<file path="src/rtl/mem_port_arbiter.sv">
`default_nettype none
// ============================================================================
//  Module   : mem_port_arbiter
//  Purpose  : Round-robin, lockable two-port arbiter for a single byte-wide
//             external memory port with a fixed read latency.
//  Revision : 1.0
// ============================================================================
module mem_port_arbiter #(
    parameter int DATA_WIDTH = 8,
    parameter int ADDR_WIDTH = 8,
    parameter int MEM_LAT    = 1,
    parameter int MAX_HOLD   = 16
) (
    input  logic                  clk,
    input  logic                  reset,
    input  logic                  r0_req,
    input  logic                  r0_we,
    input  logic [ADDR_WIDTH-1:0] r0_addr,
    input  logic [DATA_WIDTH-1:0] r0_wdata,
    input  logic                  r0_lock,
    output logic                  r0_gnt,
    output logic [DATA_WIDTH-1:0] r0_rdata,
    output logic                  r0_rvalid,
    input  logic                  r1_req,
    input  logic                  r1_we,
    input  logic [ADDR_WIDTH-1:0] r1_addr,
    input  logic [DATA_WIDTH-1:0] r1_wdata,
    input  logic                  r1_lock,
    output logic                  r1_gnt,
    output logic [DATA_WIDTH-1:0] r1_rdata,
    output logic                  r1_rvalid,
    output logic [ADDR_WIDTH-1:0] mem_addr,
    output logic [DATA_WIDTH-1:0] mem_wdata,
    output logic                  mem_we,
    input  logic [DATA_WIDTH-1:0] mem_q
);

    typedef enum logic [1:0] {
        S_IDLE = 2'd0,
        S_OWN0 = 2'd1,
        S_OWN1 = 2'd2
    } state_t;

    localparam int                 c_CW        = $clog2(MAX_HOLD + 1);
    localparam logic [c_CW-1:0]    c_HOLD_MAX  = c_CW'(MAX_HOLD);
    localparam logic [c_CW-1:0]    c_HOLD_LAST = c_CW'(MAX_HOLD - 1);

    state_t               r_state;
    state_t               w_state_nxt;
    logic                 r_last;
    logic [c_CW-1:0]      r_hold_cnt;
    logic [MEM_LAT-1:0]   r_vld;
    logic [MEM_LAT-1:0]   r_tag;

    logic                 w_own;
    logic                 w_sel1;
    logic                 w_accept;
    logic                 w_we_sel;
    logic                 w_rd_push;
    logic                 w_hold_full;

    // r_hold_cnt counts owned cycles already completed, so the current cycle
    // is the MAX_HOLD-th owned one once it reaches MAX_HOLD-1.
    assign w_hold_full = (r_hold_cnt >= c_HOLD_LAST);

    always_comb begin
        w_state_nxt = r_state;
        w_own       = 1'b0;
        w_sel1      = 1'b0;
        w_accept    = 1'b0;
        case (r_state)
            S_IDLE: begin
                if (r0_req && (!r1_req || r_last)) begin
                    w_state_nxt = S_OWN0;
                end else if (r1_req) begin
                    w_state_nxt = S_OWN1;
                end
            end
            S_OWN0: begin
                w_own    = 1'b1;
                w_accept = r0_req;
                if (!r0_lock && (!r0_req || (r1_req && w_hold_full))) begin
                    w_state_nxt = S_IDLE;
                end
            end
            S_OWN1: begin
                w_own    = 1'b1;
                w_sel1   = 1'b1;
                w_accept = r1_req;
                if (!r1_lock && (!r1_req || (r0_req && w_hold_full))) begin
                    w_state_nxt = S_IDLE;
                end
            end
            default: w_state_nxt = S_IDLE;
        endcase
    end

    assign w_we_sel  = w_sel1 ? r1_we : r0_we;
    assign w_rd_push = w_accept && !w_we_sel;

    assign mem_addr  = (reset && w_own) ? (w_sel1 ? r1_addr  : r0_addr)  : '0;
    assign mem_wdata = (reset && w_own) ? (w_sel1 ? r1_wdata : r0_wdata) : '0;
    assign mem_we    = reset && w_accept && w_we_sel;

    always_ff @(posedge clk or negedge reset) begin
        if (!reset) begin
            r_state    <= S_IDLE;
            r_last     <= 1'b1;
            r_hold_cnt <= '0;
        end else begin
            r_state <= w_state_nxt;
            // Every OWN state is entered from IDLE, so clearing here clears on entry.
            if (r_state == S_IDLE) begin
                r_hold_cnt <= '0;
            end else if (r_hold_cnt != c_HOLD_MAX) begin
                r_hold_cnt <= r_hold_cnt + c_CW'(1);
            end
            if ((r_state != S_IDLE) && (w_state_nxt == S_IDLE)) begin
                r_last <= (r_state == S_OWN1);
            end
        end
    end

    generate
        if (MEM_LAT == 1) begin : g_lat1
            always_ff @(posedge clk or negedge reset) begin
                if (!reset) begin
                    r_vld <= '0;
                    r_tag <= '0;
                end else begin
                    r_vld <= w_rd_push;
                    r_tag <= w_sel1;
                end
            end
        end else begin : g_latn
            always_ff @(posedge clk or negedge reset) begin
                if (!reset) begin
                    r_vld <= '0;
                    r_tag <= '0;
                end else begin
                    r_vld <= {r_vld[MEM_LAT-2:0], w_rd_push};
                    r_tag <= {r_tag[MEM_LAT-2:0], w_sel1};
                end
            end
        end
    endgenerate

    assign r0_gnt    = (r_state == S_OWN0);
    assign r1_gnt    = (r_state == S_OWN1);
    assign r0_rvalid = r_vld[MEM_LAT-1] && !r_tag[MEM_LAT-1];
    assign r1_rvalid = r_vld[MEM_LAT-1] &&  r_tag[MEM_LAT-1];
    assign r0_rdata  = mem_q;
    assign r1_rdata  = mem_q;

endmodule
`default_nettype wire
</file>
<file path="config.mk">
export PLATFORM = ihp-sg13g2
export DESIGN_NAME = mem_port_arbiter
export DESIGN_NICKNAME = d
export VERILOG_FILES = /design/src/rtl/mem_port_arbiter.sv
export SDC_FILE = /design/constraint.sdc
export NUM_CORES = 1
export LEC_CHECK = 0
export ABC_CLOCK_PERIOD_IN_PS = 1200
export BUFFER_PORTS_ARGS = -buffer_cell sg13g2_buf_2
export CAP_MARGIN = 30
export CORE_MARGIN = 20
export CORE_UTILIZATION = 41
export CTS_CLUSTER_DIAMETER = 80
export CTS_CLUSTER_SIZE = 5
export DETAILED_ROUTE_END_ITERATION = 16
export PLACE_DENSITY = 0.81
export SLEW_MARGIN = 15
export SYNTH_ARGS = -nofsm -noshare
export SYNTH_HDL_FRONTEND = slang
export SYNTH_SLANG_ARGS = --single-unit
export TNS_END_PERCENT = 10
</file>
<file path="constraint.sdc">
create_clock -name clk -period 1.2 [get_ports clk]
set_input_delay 0.24 -clock clk [delete_from_list [all_inputs] [get_ports clk]]
set_output_delay 0.24 -clock clk [all_outputs]
set_load 0.1 [all_outputs]
</file>
==> flow_summary_export.csv <==
group,metric,value,unit
timing,worst_pin_slew,0.252,ns
clock_network,cts_hold_buf,0,
layout,final_layout_size_suffix_gt1_share,52.2,%
logic_synthesis,synthXorXnorAreaFrac,3.55,%
floorplan,ioPinCount,85,
timing,min_period,1.31,ns
timing,tns,-1.62,ns
timing,setup_violations,16,
outcome,failed_checks,"negative setup slack",
routing,wirelength,5.79,mm
placed_design,dp_hpwl,4.92,mm
placed_design,gp_congestion,0.585,
clock_network,cts_sinks,10,
floorplan,tapCellCount,0,
routing,routedWlPerCell,31.5,µm
logic_synthesis,synth_cell_type_count,27,
timing,hold_viol,0,
logic_synthesis,yosys_warnings,1,
logic_synthesis,yosys.area_share.simple,28.3,%
power_and_ir_drop,switching_power,0.00156,W
logic_synthesis,synth-seq-cells,10,
routing,dr.first_iter.drc_count,96,
global_routing,grt_use_total,7.51,%
clock_network,cts_buffers,3,
clock_network,htree_levels,1,
logic_synthesis,synth_comb_area_leader,"simple AND/OR/NAND/NOR gates",
worst_setup_path,cp.required,0.96,ns
worst_setup_path,r2r_cells,4,
layout,post-route-util,78.1,%
timing,fmax,0.763,GHz
power_and_ir_drop,pwr-share-clk,3.9,%
clock_network,clockRootBuffer,"buf_2",
routing,wl_metal4,387,µm
timing,drv_fanout,0,
global_routing,first_global_vias,1101,
floorplan,coreArea,3570,µm²
global_routing,antenna_found_initial,0,
logic_synthesis,synth_compound_area_share,18.5,%
global_routing,grt_pass1_wl,8.54,mm
layout,final_cell_mix,"52 x buf_2, 33 x nand2_1, 17 x buf_16, 16 x a21oi_2",
power_and_ir_drop,finalPower,0.00326,W
layout,areaGrowthSynthToFinish,70.4,%
worst_hold_path,hold_path.class,"in -> reg",
clock_network,cts_buffer_depth,2,
layout,nets,234,
floorplan,dieArea,10600,µm²
power_and_ir_drop,power-per-cell-area,1170,nW/µm²
power_and_ir_drop,p_comb_share,75.2,%
placed_design,placed_cells,176,
logic_synthesis,syn_avg_cell_area,13.0,µm²
floorplan,die_y,103,µm
routing,wl_metal2,3.37,mm
placed_design,io_buffers,60,
timing,fin_crit_sh,109,%
worst_setup_path,worstPathMaxFanout,6,
worst_setup_path,arrival,1.07,ns
power_and_ir_drop,p_leak,87.6,nW
routing,drc_errors,0,
worst_setup_path,crit_path_start_kind,"flip-flop",
power_and_ir_drop,intPower,0.00171,W
layout,final_common_cell,"buf_2",
routing,vias,1078,
routing,drt-pass1-iter-count,4,
logic_synthesis,synthMuxAreaShare,1.11,%
clock_network,clk_latency,0.17,ns
worst_setup_path,worstSetupPathType,"reg -> out",
floorplan,initial_core_util,45.9,%
floorplan,die_w,103,µm
routing,metal3_length,2.03,mm
clock_network,clk_pin_slew,0.07,ns
timing,slew_headroom,89.9,%
timing,skew,0.00843,ns
power_and_ir_drop,peakVddDrop,10.0,mV
layout,final_cell_count_no_fill,184,
timing,rsz0062_at_grt,"true",
global_routing,grt_overflow_total,0,
worst_setup_path,critPathCaptureType,"output port",
clock_network,cts_tree,"done",
logic_synthesis,syn_area,1630,µm²
worst_hold_path,hold_path_depth,3,
layout,antenna_cells,0,
power_and_ir_drop,power_switching_share,47.7,%
floorplan,num_rows,15,
outcome,outcome,"complete, but fails checks",
logic_synthesis,synthCells,126,
logic_synthesis,ys_seq_area_share,30.0,%
timing,maxSlewViolCount,0,
routing,drt.antenna.violating_nets,0,
placed_design,dp_slack,-0.0266,ns
power_and_ir_drop,seq_power_share,20.9,%
timing,setup_ws,-0.110,ns
routing,detail_route.vias_per_cell,5.86,
global_routing,grt_max_degree,8,
run,drv_cap,0,
logic_synthesis,syn_nets,174,
==> area by class of cell <==
class | count | area [µm²]
timing repair buffer | 78 | 1340
fill | 141 | 780
clock buffer | 3 | 27.2
sequential | 10 | 494
inverter | 5 | 39.9
multi-input combinational | 88 | 884
==> registers in the layout, indices dropped and copies added, names as in the netlist <==
register	count
r_hold_cnt	5
r_last	1
r_state	2
r_tag	1
r_vld	1
==> logic make-up (layout without fill, tap and decap cells) <==
| logic type | count (synthesis) | after routing |
|---|---|---|
| buffers and inverters | 28 | 86 |
| multiplexers | 1 | 1 |
| XOR/XNOR | 4 | 4 |
| AND/OR/NAND/NOR | 57 | 57 |
| flip-flops | 10 | 10 |
| AO/OA/AOI/OAI | 26 | 26 |
==> stage by stage <==
| stage | cell area, µm² | hold WS (ns) |
|---|---|---|
| 2_1_floorplan | 1670 | 0.275 |
| 3_3_place_gp | 2680 | 0.302 |
| 3_5_place_dp | 2680 | 0.298 |
| 4_1_cts | 2770 | 0.277 |
| 5_1_grt | 2790 | 0.285 |
| 6_report | 2790 | 0.293 |
==> final timing paths <==
path,start,endpoint,slack [ns]
worst max-delay path,r_state[0],mem_wdata[3],-0.11
worst max register to register,r_hold_cnt[1],r_state[1],0.17
min in group asynchronous,reset,r_state[1],0.42
max in group asynchronous,reset,r_hold_cnt[0],0.54
worst min register to register,r_last,r_last,0.32
worst min-delay path,r0_we,r_vld,0.29
==> critical path, stage by stage, from the launching register on <==
cell      delay [ns]
dfrbpq_2        0.21
nand2b_2        0.13
inv_8           0.04
o21ai_1         0.16
buf_4           0.18
a21oi_2         0.07
buf_16          0.11
==> Yosys cell counts, drive strengths merged <==
cell type / count / area, µm²
nor2b: 5 / 45.4
nor3: 1 / 9.07
mux2: 1 / 18.1
xor2: 2 / 29.0
inv: 5 / 39.9
a21oi: 18 / 218
nor2: 6 / 43.5
a22oi: 1 / 10.8
nand3b: 2 / 25.4
nor4: 1 / 10.9
xnor2: 2 / 29.0
nand2b: 3 / 32.7
a221oi: 2 / 29.0
nand2: 33 / 240
buf: 23 / 263
nand4: 1 / 10.9
dfrbpq: 10 / 490
and2: 2 / 18.1
o21ai: 5 / 45.4
nand3: 3 / 27.2
==> metal layers <==
layer | part of all wire (%) | GRT usage (%)
Metal2 | 58 | 21.9
Metal3 | 35 | 9.02
Metal4 | 6.7 | 1.00
Metal5 | 0 | 0
==> power by group through the flow <==
stage / Combinational [W] / Sequential [W] / Clock, W
2_1_floorplan: 0.00154 / 0.000663 / 0
3_3_place_gp: 0.00225 / 0.000675 / 0
3_5_place_dp: 0.00233 / 0.000684 / 0
4_1_cts: 0.00241 / 0.000674 / 0.000127
5_1_grt: 0.00256 / 0.000694 / 0.000140
6_report: 0.00245 / 0.000682 / 0.000128
==> repair_timing <==
item	4_1_cts	5_1_grt
setup buffers	5	0
resized for setup	11	5
pin swaps	3	0
endpoints found under the setup margin	17	18
No activity file was read; power rests on OpenSTA's default activity.
